<file path="src/rtl/cpu3_pkg.sv">
// Shared encodings for the 3-bit CPU: opcodes, ALU opcodes, sequencer states
// and instruction field positions.
package cpu3_pkg;

    localparam int DATA_W = 3;
    localparam int NUM_REGS = 4;
    localparam int REG_AW = 2;

    localparam logic [2:0] OP_ADD  = 3'b000;
    localparam logic [2:0] OP_SUB  = 3'b001;
    localparam logic [2:0] OP_SHL  = 3'b010;
    localparam logic [2:0] OP_LDI  = 3'b011;
    localparam logic [2:0] OP_LD   = 3'b100;
    localparam logic [2:0] OP_ST   = 3'b101;
    localparam logic [2:0] OP_JZ   = 3'b110;
    localparam logic [2:0] OP_HALT = 3'b111;

    localparam logic [1:0] ALU_ADD  = 2'b00;
    localparam logic [1:0] ALU_SUB  = 2'b01;
    localparam logic [1:0] ALU_SHL  = 2'b10;
    localparam logic [1:0] ALU_IDLE = 2'b11;

    typedef enum logic [2:0] {
        S_FETCH,
        S_DECODE,
        S_EXEC,
        S_WB,
        S_HALT
    } state_t;

    localparam int OPC_MSB = 7;
    localparam int OPC_LSB = 5;
    localparam int RD_MSB  = 4;
    localparam int RD_LSB  = 3;
    localparam int RS_MSB  = 2;
    localparam int RS_LSB  = 1;
    localparam int IMM_MSB = 2;
    localparam int IMM_LSB = 0;

    function automatic logic is_alu_op(input logic [2:0] opc);
        return (opc == OP_ADD) || (opc == OP_SUB) || (opc == OP_SHL);
    endfunction

    function automatic logic writes_rd(input logic [2:0] opc);
        return is_alu_op(opc) || (opc == OP_LDI) || (opc == OP_LD);
    endfunction

endpackage

</file>
<file path="src/rtl/cpu3_regfile.sv">
// 4 x 3-bit register file: two combinational read ports, one synchronous
// write port, asynchronous active-low clear.
module cpu3_regfile
    import cpu3_pkg::*;
(
    input  logic              clk,
    input  logic              rst_n,
    input  logic [REG_AW-1:0] ra_addr,
    output logic [DATA_W-1:0] ra_data,
    input  logic [REG_AW-1:0] rb_addr,
    output logic [DATA_W-1:0] rb_data,
    input  logic              wr_en,
    input  logic [REG_AW-1:0] wr_addr,
    input  logic [DATA_W-1:0] wr_data
);

    logic [DATA_W-1:0] regs [NUM_REGS];

    always_ff @(posedge clk or negedge rst_n) begin
        if (!rst_n) begin
            for (int i = 0; i < NUM_REGS; i++) begin
                regs[i] <= '0;
            end
        end else if (wr_en) begin
            regs[wr_addr] <= wr_data;
        end
    end

    assign ra_data = regs[ra_addr];
    assign rb_data = regs[rb_addr];

endmodule

</file>
<file path="src/rtl/cpu3_control_unit.sv">
// Fetch/decode/execute/writeback sequencer for the 3-bit CPU. Drives the ALU,
// the instruction memory and the data memory; every output is registered.
module cpu3_control_unit
    import cpu3_pkg::*;
#(
    parameter int IW = 8,
    parameter int AW = 3
) (
    input  logic          clk,
    input  logic          rst_n,
    output logic [AW-1:0] imem_addr,
    input  logic [IW-1:0] imem_data,
    output logic [AW-1:0] dmem_addr,
    output logic [2:0]    dmem_wdata,
    output logic          dmem_we,
    input  logic [2:0]    dmem_rdata,
    output logic [2:0]    alu_a,
    output logic [2:0]    alu_b,
    output logic [1:0]    alu_op,
    input  logic [2:0]    alu_r,
    input  logic          alu_cf,
    input  logic          alu_sf,
    input  logic          alu_zf,
    output logic [2:0]    flags,
    output logic          halted
);

    state_t            state;
    logic [AW-1:0]     pc;
    logic [IW-1:0]     ir;
    logic [DATA_W-1:0] result;
    logic              taken;

    logic [2:0]        opc;
    logic [REG_AW-1:0] rd;
    logic [REG_AW-1:0] rs;
    logic [2:0]        imm;
    logic [DATA_W-1:0] rd_data;
    logic [DATA_W-1:0] rs_data;
    logic              rf_we;

    assign opc = ir[OPC_MSB:OPC_LSB];
    assign rd  = ir[RD_MSB:RD_LSB];
    assign rs  = ir[RS_MSB:RS_LSB];
    assign imm = ir[IMM_MSB:IMM_LSB];

    assign imem_addr = pc;
    assign rf_we     = (state == S_WB) && writes_rd(opc);

    cpu3_regfile u_regfile (
        .clk     (clk),
        .rst_n   (rst_n),
        .ra_addr (rd),
        .ra_data (rd_data),
        .rb_addr (rs),
        .rb_data (rs_data),
        .wr_en   (rf_we),
        .wr_addr (rd),
        .wr_data (result)
    );

    // Memory and ALU strobes are set up at the end of DECODE so they are
    // already stable for the whole EXEC cycle, then dropped when EXEC ends.
    always_ff @(posedge clk or negedge rst_n) begin
        if (!rst_n) begin
            state      <= S_FETCH;
            pc         <= '0;
            ir         <= '0;
            result     <= '0;
            taken      <= 1'b0;
            flags      <= 3'b000;
            halted     <= 1'b0;
            alu_a      <= '0;
            alu_b      <= '0;
            alu_op     <= ALU_IDLE;
            dmem_addr  <= '0;
            dmem_wdata <= '0;
            dmem_we    <= 1'b0;
        end else begin
            case (state)
                S_FETCH: begin
                    ir    <= imem_data;
                    pc    <= pc + AW'(1);
                    state <= S_DECODE;
                end
                S_DECODE: begin
                    alu_a <= rd_data;
                    alu_b <= rs_data;
                    if (opc == OP_HALT) begin
                        halted <= 1'b1;
                        state  <= S_HALT;
                    end else begin
                        state <= S_EXEC;
                        if (is_alu_op(opc)) begin
                            alu_op <= opc[1:0];
                        end
                        if (opc == OP_LD) begin
                            dmem_addr <= AW'(rs_data);
                        end
                        if (opc == OP_ST) begin
                            dmem_addr  <= AW'(rd_data);
                            dmem_wdata <= rs_data;
                            dmem_we    <= 1'b1;
                        end
                    end
                end
                S_EXEC: begin
                    alu_op  <= ALU_IDLE;
                    dmem_we <= 1'b0;
                    state   <= S_WB;
                    if (is_alu_op(opc)) begin
                        result <= alu_r;
                        flags  <= {alu_cf, alu_sf, alu_zf};
                    end else if (opc == OP_LDI) begin
                        result <= imm;
                    end else if (opc == OP_LD) begin
                        result <= dmem_rdata;
                    end else if (opc == OP_JZ) begin
                        taken <= flags[0];
                    end
                end
                S_WB: begin
                    if ((opc == OP_JZ) && taken) begin
                        pc <= AW'(imm);
                    end
                    state <= S_FETCH;
                end
                S_HALT: begin
                    state <= S_HALT;
                end
                default: begin
                    state <= S_FETCH;
                end
            endcase
        end
    end

endmodule

</file>
<file path="config.mk">
export PLATFORM = asap7
export DESIGN_NAME = cpu3_control_unit
export DESIGN_NICKNAME = d
export VERILOG_FILES = /design/src/rtl/cpu3_pkg.sv /design/src/rtl/cpu3_regfile.sv /design/src/rtl/cpu3_control_unit.sv
export SDC_FILE = /design/constraint.sdc
export NUM_CORES = 1
export LEC_CHECK = 0
export BUFFER_PORTS_ARGS = -buffer_cell BUFx2_ASAP7_75t_R
export CAP_MARGIN = 0
export CORE_UTILIZATION = 52
export CORNER = BC
export DETAILED_ROUTE_END_ITERATION = 6
export GPL_ROUTABILITY_DRIVEN = 0
export PLACE_DENSITY = 0.79
export SYNTH_ARGS = -nofsm -noshare
export SYNTH_HDL_FRONTEND = slang
export SYNTH_SLANG_ARGS = --single-unit
export TNS_END_PERCENT = 10
</file>
<file path="constraint.sdc">
# times in ps, capacitances in fF
create_clock -name clk -period 150 [get_ports clk]
set_input_delay 15 -clock clk [delete_from_list [all_inputs] [get_ports clk]]
set_output_delay 15 -clock clk [all_outputs]
set_load 5 [all_outputs]
</file>
==> impl_metrics.py, run 1 <==
metrics = {
    "status": {
        "outcome": "finished, violations left",
        "violations": "setup timing",
    },
    "final_layout": {
        "multiInputGateArea_um2": 17.1,
        "drive_gt1_share_pct": 43.0,
        "nets": 427,
        "fill_cells": 377,
        "regArea_um2": 18.6,
        "area_growth_pct": 29.5,
        "final_cells": 471,
        "num_antenna_cells": 0,
        "final_util_pct": 69.7,
    },
    "logic_synthesis": {
        "synth-compound-area-share_pct": 22.5,
        "synth_top_cell_area_share_pct": 48.0,
        "synth_comb_area_leader": "compound AO/OA/AOI/OAI gates",
        "ys_types": 30,
        "synth_warnings": 1,
        "synth_adder_area_share_pct": 0,
        "synth_cells": 271,
        "ys_top_cells_by_area": "DFFASRHQNx1 48%, OA21x2 6.6%, NAND2x1 5.2%",
        "ys_ff_latch": 49,
        "yosys.area.top_type": "DFFASRHQNx1",
        "synth_area_per_cell_um2": 0.143,
        "yosysSeqAreaShare_pct": 48.0,
        "synthXorXnorAreaFrac_pct": 0,
        "synth-async-reset-ratio_pct": 100,
        "synth-simple-area-share_pct": 20.8,
        "yosys_most_used_dff": "DFFASRHQNx1",
        "syn_area_um2": 38.7,
    },
    "worst_setup_path": {
        "critPathKind": "reg -> reg",
        "worstSetupStartpointType": "flop",
        "worst-path-buf-inv": 2,
        "crit_chain": "INVx3 -> OR5x1 -> BUFx6f -> NOR2x1 -> OA21x2",
        "cp.required_ps": 179,
        "critical_path_arrival_ps": 199,
        "path_delay_family": "flip-flops",
        "cpPeakStageDelay_ps": 55,
        "slowest_stage": "DFFASRHQNx1",
        "cp_max_fo": 7,
        "end_kind": "flop",
    },
    "route": {
        "wl_m2_um": 269,
        "dr.pass1.iters": 4,
        "routedWlPerCell_um": 1.71,
        "drt_iter0_markers": 127,
        "drc_errors": 0,
        "dr_wl_m3_um": 414,
        "drtAntennaViolNets": 0,
        "wl_um": 806,
        "vias_per_cell": 6.48,
        "routed.top_layer": "M5",
        "dr_wl_m4_um": 96,
        "num_vias": 3050,
    },
    "place": {
        "placed_cells": 440,
        "portBuffers": 40,
        "hpwl_um": 618,
        "dpl_worst_slack_ps": -15.3,
    },
    "cts": {
        "cts_tree": "done",
        "root_buffer": "BUFx2",
        "insertion_delay_ps": 43,
        "clock_sinks": 49,
        "clk_pin_slew_ps": 35,
        "cts_buffers": 5,
        "h-tree-depth": 2,
        "cts_buffer_depth": 2,
    },
    "power": {
        "ir_worst_vdd_mv": 15.0,
        "p_leak_uw": 0.0253,
        "p_per_area_nw_per_um2": 66800,
        "total_power_uw": 3350,
    },
    "floorplan": {
        "dieWidth_um": 10.6,
        "initial_core_util_pct": 53.8,
        "die_y_um": 10.6,
        "row_count": 31,
        "io_pins": 41,
        "core_region_area_um2": 71.9,
        "dieArea_um2": 113,
    },
    "timing": {
        "worstMarginPinSlew_ps": 69.8,
        "timing.final.ws_setup_ps": -19.5,
        "finalSetupViolCount": 47,
        "rsz0062_at_grt": "yes",
        "post-route-min-period_ps": 169,
        "final_max_slew_viol_count": 0,
        "hold_viol": 0,
        "fin_skew_ps": 4.74,
        "fin_crit_sh_pct": 113,
        "max_freq_ghz": 5.90,
        "slew_headroom_pct": 78.2,
    },
    "grt": {
        "grt_util_all_layers_pct": 9.21,
        "grt_pass1_vias": 2916,
        "grt_pass1_wl_um": 1340,
        "grt_overflow": 0,
        "grt_max_degree": 21,
    },
    "min_path": {
        "min_path_type": "in -> async",
    },
    "run": {
        "drv_cap": 0,
    },
}
what timing repair did:
item | CTS | global route
gates resized for setup | 13 | 2
hold buffers | 20 | 1
endpoints found under the setup margin | 47 | 49
hold endpoints to repair | 35 | 1
pin swaps | 22 | 2
setup buffers | 2 | 0
power breakdown:
part           total, uW  switching [uW]  internal [uW]
registers           1090             227            862
clock network        229             166           63.5
logic               2030            1030           1000
total               3350            1420           1930
flip-flops by register name, summed over array words and instances (netlist names):
register / cells
u_regfile.regs: 12
ir: 8
alu_a: 3
alu_b: 3
dmem_addr: 3
dmem_wdata: 3
flags: 3
imem_addr: 3
result: 3
state: 3
alu_op: 2
dmem_we: 1
halted: 1
taken: 1
metal layers:
| metal | up-vias | global-route usage (%) |
|---|---|---|
| M1 | 1155 | - |
| M2 | 1649 | 20.5 |
| M3 | 216 | 19.4 |
| M4 | 30 | 2.07 |
| M5 | 0 | 2.76 |
| M6 | 0 | 0 |
| M7 | - | 0 |
cell usage after synthesis (4+ instances only):
library cell,n
AND4x1,8
OR4x1,6
DFFASRHQNx1,49
NOR2x1,8
BUFx3,5
AO21x1,21
AND3x1,7
OR3x1,11
BUFx6f,5
OR5x1,4
NAND2x1,23
OA21x2,25
AND2x2,10
INVx1,37
OA211x2,15
AOI21x1,13
cells in the final DEF (no fill, tap or decap), drive strengths merged:
cell	synthesis	final
DFFASRHQN	49	49
OR3	13	13
AO221	3	3
OAI21	2	2
OA21	25	25
AND2	10	10
AO33	1	1
OR2	3	3
INV	41	43
OA211	15	15
AND4	8	8
AO32	2	2
AO21	21	21
AOI21	13	13
BUF	13	101
OR5	4	4
NOR2	8	8
TIEHI	1	49
OR4	7	7
AND3	8	8
NAND2	24	24
metrics by stage:
stage | TNS, ps | cell area [um^2] | hold slack (ps)
after global routing | -724 | 50.1 | 0.711
after detailed placement | -359 | 47.2 | 28.7
after CTS | -465 | 50.0 | 0.351
after global placement | -317 | 47.2 | 28.4
after floorplan | -418 | 40.8 | -10.8
final | -555 | 50.1 | 2.18
worst register-to-register path, stage delays in order, from the launching register on:
cell and delay (ps):
DFFASRHQNx1 55, INVx3 12, OR5x1 41, BUFx6f 19, NOR2x1 12, OA21x2 18
cell type report:
class | instances | share of cell area (%)
clock buffers | 6 | 0.873
clock inverters | 2 | 0.349
inverters | 41 | 3.96
multi-input cells | 167 | 34.1
flip-flops and latches | 49 | 37.1
well taps | 62 | 3.61
tie cells | 49 | 4.28
repair buffers | 95 | 15.8
path summary, 6_finish.rpt:
kind / start / end / slack, ps / cells past startpoint
max: state[2]$_DFF_PN0_ / dmem_wdata[1]$_DFFE_PN0P_ / -19 / 5
min in group clk: dmem_rdata[2] / result[2]$_DFFE_PN0P_ / 3 / 3
max reg2reg: state[2]$_DFF_PN0_ / dmem_wdata[1]$_DFFE_PN0P_ / -19 / 5
min: rst_n / alu_op[0]$_DFFE_PN1P_ / 2 / 4
max in group asynchronous: rst_n / dmem_addr[0]$_DFFE_PN0P_ / 93 / 5
min reg2reg: halted$_DFFE_PN0P_ / halted$_DFFE_PN0P_ / 38 / 1
cell families after synthesis:
family | Yosys count
compound gates | 82
buf+inv | 54
flops | 49
other cells | 1
simple gates | 85
No activity file was read; power rests on OpenSTA's default activity.
==> run 2: changes to the inputs <==
Settings changed: SKIP_LAST_GASP set to 1.
==> run 2 against run 1 <==
Against the previous run:
- the flow still finishes with violations (setup timing)
- sequential cell count did not move
- via count rose by 1.2%
- count of clock-buffer cells in the layout did not move
- highest routed layer unchanged
==> impl_metrics.py, run 2 (synthesized netlist as in run 1, its figures left out) <==
metrics = {
    "status": {
        "outcome": "finished, violations left",
        "violations": "setup timing",
    },
    "timing": {
        "timing.final.ws_setup_ps": -19.9,
        "rsz0062_at_grt": "yes",
        "post-route-min-period_ps": 170,
        "finalSetupViolCount": 48,
        "max_freq_ghz": 5.88,
        "fin_crit_sh_pct": 113,
        "worstMarginPinSlew_ps": 68.8,
        "final_max_slew_viol_count": 0,
        "fin_skew_ps": 5.87,
        "hold_viol": 0,
        "slew_headroom_pct": 78.5,
    },
    "worst_setup_path": {
        "slowest_stage": "DFFASRHQNx1",
        "cpPeakStageDelay_ps": 55,
        "critPathKind": "reg -> reg",
        "crit_chain": "INVx3 -> OR5x1 -> BUFx6f -> NOR2x1 -> OA21x2",
        "worstSetupStartpointType": "flop",
        "cp.required_ps": 180,
        "worst-path-buf-inv": 2,
        "end_kind": "flop",
        "cp_max_fo": 7,
        "timing.rr.start": "state[2]$_DFF_PN0_",
        "critical_path_arrival_ps": 199,
        "startpoint": "state[2]$_DFF_PN0_",
        "path_delay_family": "flip-flops",
    },
    "place": {
        "portBuffers": 40,
        "placed_cells": 440,
        "dpl_cell_area_um2": 47.2,
        "hpwl_um": 618,
    },
    "final_layout": {
        "largest_register_ffs": 12,
        "final_cells": 471,
        "final_util_pct": 69.0,
        "stdcell_area_um2": 49.6,
        "nets": 427,
        "drive_gt1_share_pct": 40.8,
        "top_register": "u_regfile.regs",
        "area_growth_pct": 28.1,
        "layout_commonest_cell": "BUFx2",
        "multiInputGateArea_um2": 16.8,
        "num_antenna_cells": 0,
        "largestRegisters": "u_regfile.regs: 12 flops, ir: 8 flops",
        "layout_common_cells": "67 x BUFx2, 49 x DFFASRHQNx1, 49 x TIEHIx1",
        "regArea_um2": 18.6,
        "fill_cells": 385,
    },
    "grt": {
        "grt_util_all_layers_pct": 9.24,
        "grt_overflow": 0,
        "grt_pass1_wl_um": 1340,
        "grt_max_degree": 21,
        "grt_pass1_vias": 2927,
    },
    "cts": {
        "insertion_delay_ps": 44,
        "clk_pin_slew_ps": 35,
        "cts_tree": "done",
        "root_buffer": "BUFx2",
        "h-tree-depth": 2,
        "clock_sinks": 49,
        "cts_buffer_depth": 2,
        "cts_buffers": 5,
    },
    "route": {
        "routedWlPerCell_um": 1.72,
        "dr.pass1.iters": 4,
        "drt_iter0_markers": 121,
        "vias_per_cell": 6.55,
        "drtAntennaViolNets": 0,
        "drc_errors": 0,
        "wl_um": 812,
        "num_vias": 3087,
    },
    "floorplan": {
        "io_pins": 41,
        "dieArea_um2": 113,
        "die_y_um": 10.6,
        "initial_core_util_pct": 53.8,
        "core_region_area_um2": 71.9,
        "row_count": 31,
        "dieWidth_um": 10.6,
    },
    "run": {
        "drv_cap": 0,
    },
    "power": {
        "ir_worst_vdd_mv": 14.7,
        "p_per_area_nw_per_um2": 66500,
        "p_leak_uw": 0.0246,
        "total_power_uw": 3300,
    },
    "min_path": {
        "min_path_type": "in -> async",
    },
}
==> run 2: cell type report <==
class,instances,share of cell area [%]
clock buffers,6,0.883
inverters,41,3.94
multi-input cells,167,33.8
clock inverters,2,0.353
flip-flops and latches,49,37.5
tie cells,49,4.32
repair buffers,95,15.6
well taps,62,3.65
==> run 2: repair_timing <==
item / CTS / global route
pin swaps: 6 / 2
resized for setup: 1 / 0
hold endpoints to repair: 35 / 1
setup buffers: 2 / 0
setup endpoints to repair: 47 / 49
hold buffers: 20 / 1
==> run 2: power breakdown <==
part / leakage (uW) / total, uW / internal (uW) / switching, uW
Combinational: 0.0184 / 1980 / 969 / 1010
Clock: 0.000391 / 230 / 63.6 / 166
Sequential: 0.00585 / 1090 / 862 / 226
==> run 2: worst paths after layout <==
kind	depth (start not counted)	slack, ps	endpoint
max	5	-20	dmem_wdata[1]$_DFFE_PN0P_
min	4	1	alu_op[0]$_DFFE_PN1P_
max reg2reg	5	-20	dmem_wdata[1]$_DFFE_PN0P_
min reg2reg	1	38	halted$_DFFE_PN0P_
max in group asynchronous	5	93	dmem_addr[0]$_DFFE_PN0P_
min in group clk	3	2	result[2]$_DFFE_PN0P_
==> run 2: worst min-delay path: stages <==
cell and delay [ps]:
BUFx2 10, BUFx2 12, BUFx2 11, BUFx2 19
==> run 2: stage by stage <==
stage               setup WS (ps)  TNS [ps]  hold slack [ps]
finish                      -19.9      -676             1.47
detailed placement          -15.3      -359             28.7
global route                -24.3      -864            0.682
global placement            -14.0      -317             28.4
CTS                         -17.4      -577            0.348
floorplan                   -17.9      -418            -10.8
==> run 2: routing by layer <==
metal / GRT usage [%] / wire length [um]
M2: 20.3 / 269
M3: 19.7 / 418
M4: 2.07 / 97
M5: 2.76 / 27
M6: 0 / 0
M7: 0 / 0
==> run 3: changes to the inputs <==
Settings changed: CORE_UTILIZATION 52 to 40, PLACE_DENSITY 0.79 to 0.65.
==> run 3 against run 2 <==
Against the previous run:
- the run still ends with setup timing unresolved
- combinational power rose by 3%
- clock skew down 0.96 ps
- power grew 1.7%
- sequential share of layout area down 0.82 points
- global-route usage decreased by 1.8 points
- cell count grew 3.6%
- register-to-register slack worse by 2 ps
- sequential cell count stayed put
- first-iteration DRC count down 8.3%
- sequential power about the same
- die area increased by 24%
- via count shrank 2.9%
==> impl_metrics.py, run 3 (synthesized netlist as in run 1, its figures left out) <==
metrics = {
    "cts": {
        "cts_tree": "done",
        "clock_sinks": 49,
        "root_buffer": "BUFx2",
        "clk_pin_slew_ps": 36,
        "cts_buffers": 5,
        "cts_resized": 0,
        "cts_buffer_depth": 2,
        "insertion_delay_ps": 43,
        "h-tree-depth": 2,
    },
    "timing": {
        "timing.final.ws_setup_ps": -21.5,
        "post-route-min-period_ps": 172,
        "finalSetupViolCount": 50,
        "finalSetupTns_ps": -654,
        "fin_crit_sh_pct": 114,
        "max_freq_ghz": 5.83,
        "worstMarginPinSlew_ps": 48.0,
        "rsz0062_at_grt": "yes",
        "hold_viol": 0,
        "slew_headroom_pct": 85.0,
        "fin_skew_ps": 4.91,
        "final_max_slew_viol_count": 0,
    },
    "worst_setup_path": {
        "cpPeakStageDelay_ps": 57,
        "slowest_stage": "DFFASRHQNx1",
        "worst_r2r_path_depth": 5,
        "end_kind": "flop",
        "critical_path_arrival_ps": 203,
        "cp.required_ps": 182,
        "path_delay_family": "flip-flops",
        "worst-path-buf-inv": 2,
        "cp_max_fo": 7,
        "critPathKind": "reg -> reg",
        "crit_chain": "BUFx3 -> OR5x1 -> BUFx6f -> NAND2x1 -> OA211x2",
        "worstSetupStartpointType": "flop",
        "cp.depth": 5,
    },
    "status": {
        "outcome": "finished, violations left",
        "violations": "setup timing",
    },
    "run": {
        "drv_cap": 0,
    },
    "power": {
        "p_leak_uw": 0.0254,
        "ir_worst_vdd_mv": 16.2,
        "p_per_area_nw_per_um2": 66200,
    },
    "final_layout": {
        "regArea_um2": 18.6,
        "final_util_pct": 53.3,
        "largest_register_ffs": 12,
        "area_growth_pct": 30.9,
        "largestRegisters": "u_regfile.regs: 12 flops, ir: 8 flops",
        "fill_cells": 528,
        "num_antenna_cells": 0,
        "layout_common_cells": "68 x BUFx2, 49 x DFFASRHQNx1, 49 x TIEHIx1",
        "layout_commonest_cell": "BUFx2",
        "nets": 434,
        "multiInputGateArea_um2": 16.7,
        "top_register": "u_regfile.regs",
        "drive_gt1_share_pct": 41.6,
    },
    "route": {
        "drtAntennaViolNets": 0,
        "drc_errors": 0,
        "routedWlPerCell_um": 1.69,
        "drt_iter0_markers": 111,
        "num_vias": 2998,
        "wl_um": 827,
        "vias_per_cell": 6.14,
        "dr.pass1.iters": 3,
    },
    "min_path": {
        "holdPathStages": 3,
        "min_path_type": "in -> reg",
    },
    "grt": {
        "grt_util_all_layers_pct": 7.43,
        "grt_pass1_vias": 2770,
        "grt_pass1_wl_um": 1340,
        "grt_overflow": 0,
        "grt_max_degree": 31,
    },
    "floorplan": {
        "io_pins": 41,
        "dieArea_um2": 140,
        "die_y_um": 11.8,
        "initial_core_util_pct": 40.7,
        "core_region_area_um2": 95.0,
        "row_count": 36,
        "dieWidth_um": 11.8,
    },
    "place": {
        "hpwl_um": 639,
        "portBuffers": 40,
    },
}
==> run 3: cell types whose count changed in the layout (fill, tap and decap cells not counted) <==
cell	previous run	this run
BUFx3	29	30
BUFx6f	5	9
BUFx2	67	68
INVx3	1	2
INVx5	0	1
AND4x1	7	8
AND4x2	1	0
INVx4	5	4
==> run 3: where the power goes <==
part	internal, uW	total [uW]	switching (uW)
Clock	61.2	237	176
Sequential	862	1080	219
Combinational	1010	2030	1020
==> run 3: what timing repair did <==
action                                  CTS  global route
endpoints found under the setup margin   49            50
endpoints found under the hold margin    33            10
setup buffers                             1             4
hold buffers                             20             3
pin swaps                                 3             4
==> run 3: metal layers <==
metal / global-route usage, % / up-vias / wire [um]
M7: 0 / - / 0
M6: 0 / 0 / 0
M5: 1.87 / 0 / 19
M4: 2.15 / 25 / 67
M3: 15.7 / 153 / 429
M2: 16.4 / 1651 / 311
M1: - / 1169 / -
==> run 3: layout make-up <==
class | count | share of cell area [%]
timing repair buffer | 102 | 16.8
tie | 49 | 4.23
clock inverter | 3 | 0.518
tap | 72 | 4.14
clock buffer | 5 | 0.719
inverter | 41 | 3.86
sequential | 49 | 36.7
multi-input combinational | 167 | 33.0
==> run 3: worst min-delay path, cell delays in order <==
cell and delay [ps]:
BUFx2 10, AO221x1 18, OA21x2 16
==> run 3: path summary, 6_finish.rpt <==
| check | startpoint | to | slack, ps |
|---|---|---|---|
| min in group asynchronous | rst_n | dmem_addr[1]$_DFFE_PN0P_ | 10 |
| worst max-delay path | ir[7]$_DFFE_PN0P_ | dmem_addr[0]$_DFFE_PN0P_ | -22 |
| max in group asynchronous | rst_n | alu_op[1]$_DFFE_PN1P_ | 100 |
| worst min-delay path | dmem_rdata[2] | result[2]$_DFFE_PN0P_ | 2 |
| worst min register to register | halted$_DFFE_PN0P_ | halted$_DFFE_PN0P_ | 39 |
| worst max register to register | ir[7]$_DFFE_PN0P_ | dmem_addr[0]$_DFFE_PN0P_ | -22 |
==> run 3: through the flow <==
step | cells | hold slack [ps] | setup slack, ps | total power, uW | area [um^2]
final | 488 | 1.68 | -21.5 | 3350 | 50.7
after global routing | 488 | 0.0891 | -24.5 | 3480 | 50.7
after CTS | 481 | 0.0757 | -20.6 | 3330 | 50.1
after detailed placement | 452 | 21.9 | -15.9 | 3080 | 47.9
after global placement | 452 | 21.1 | -15.0 | 3060 | 47.9
after floorplan | 319 | -10.8 | -17.9 | 2610 | 40.8
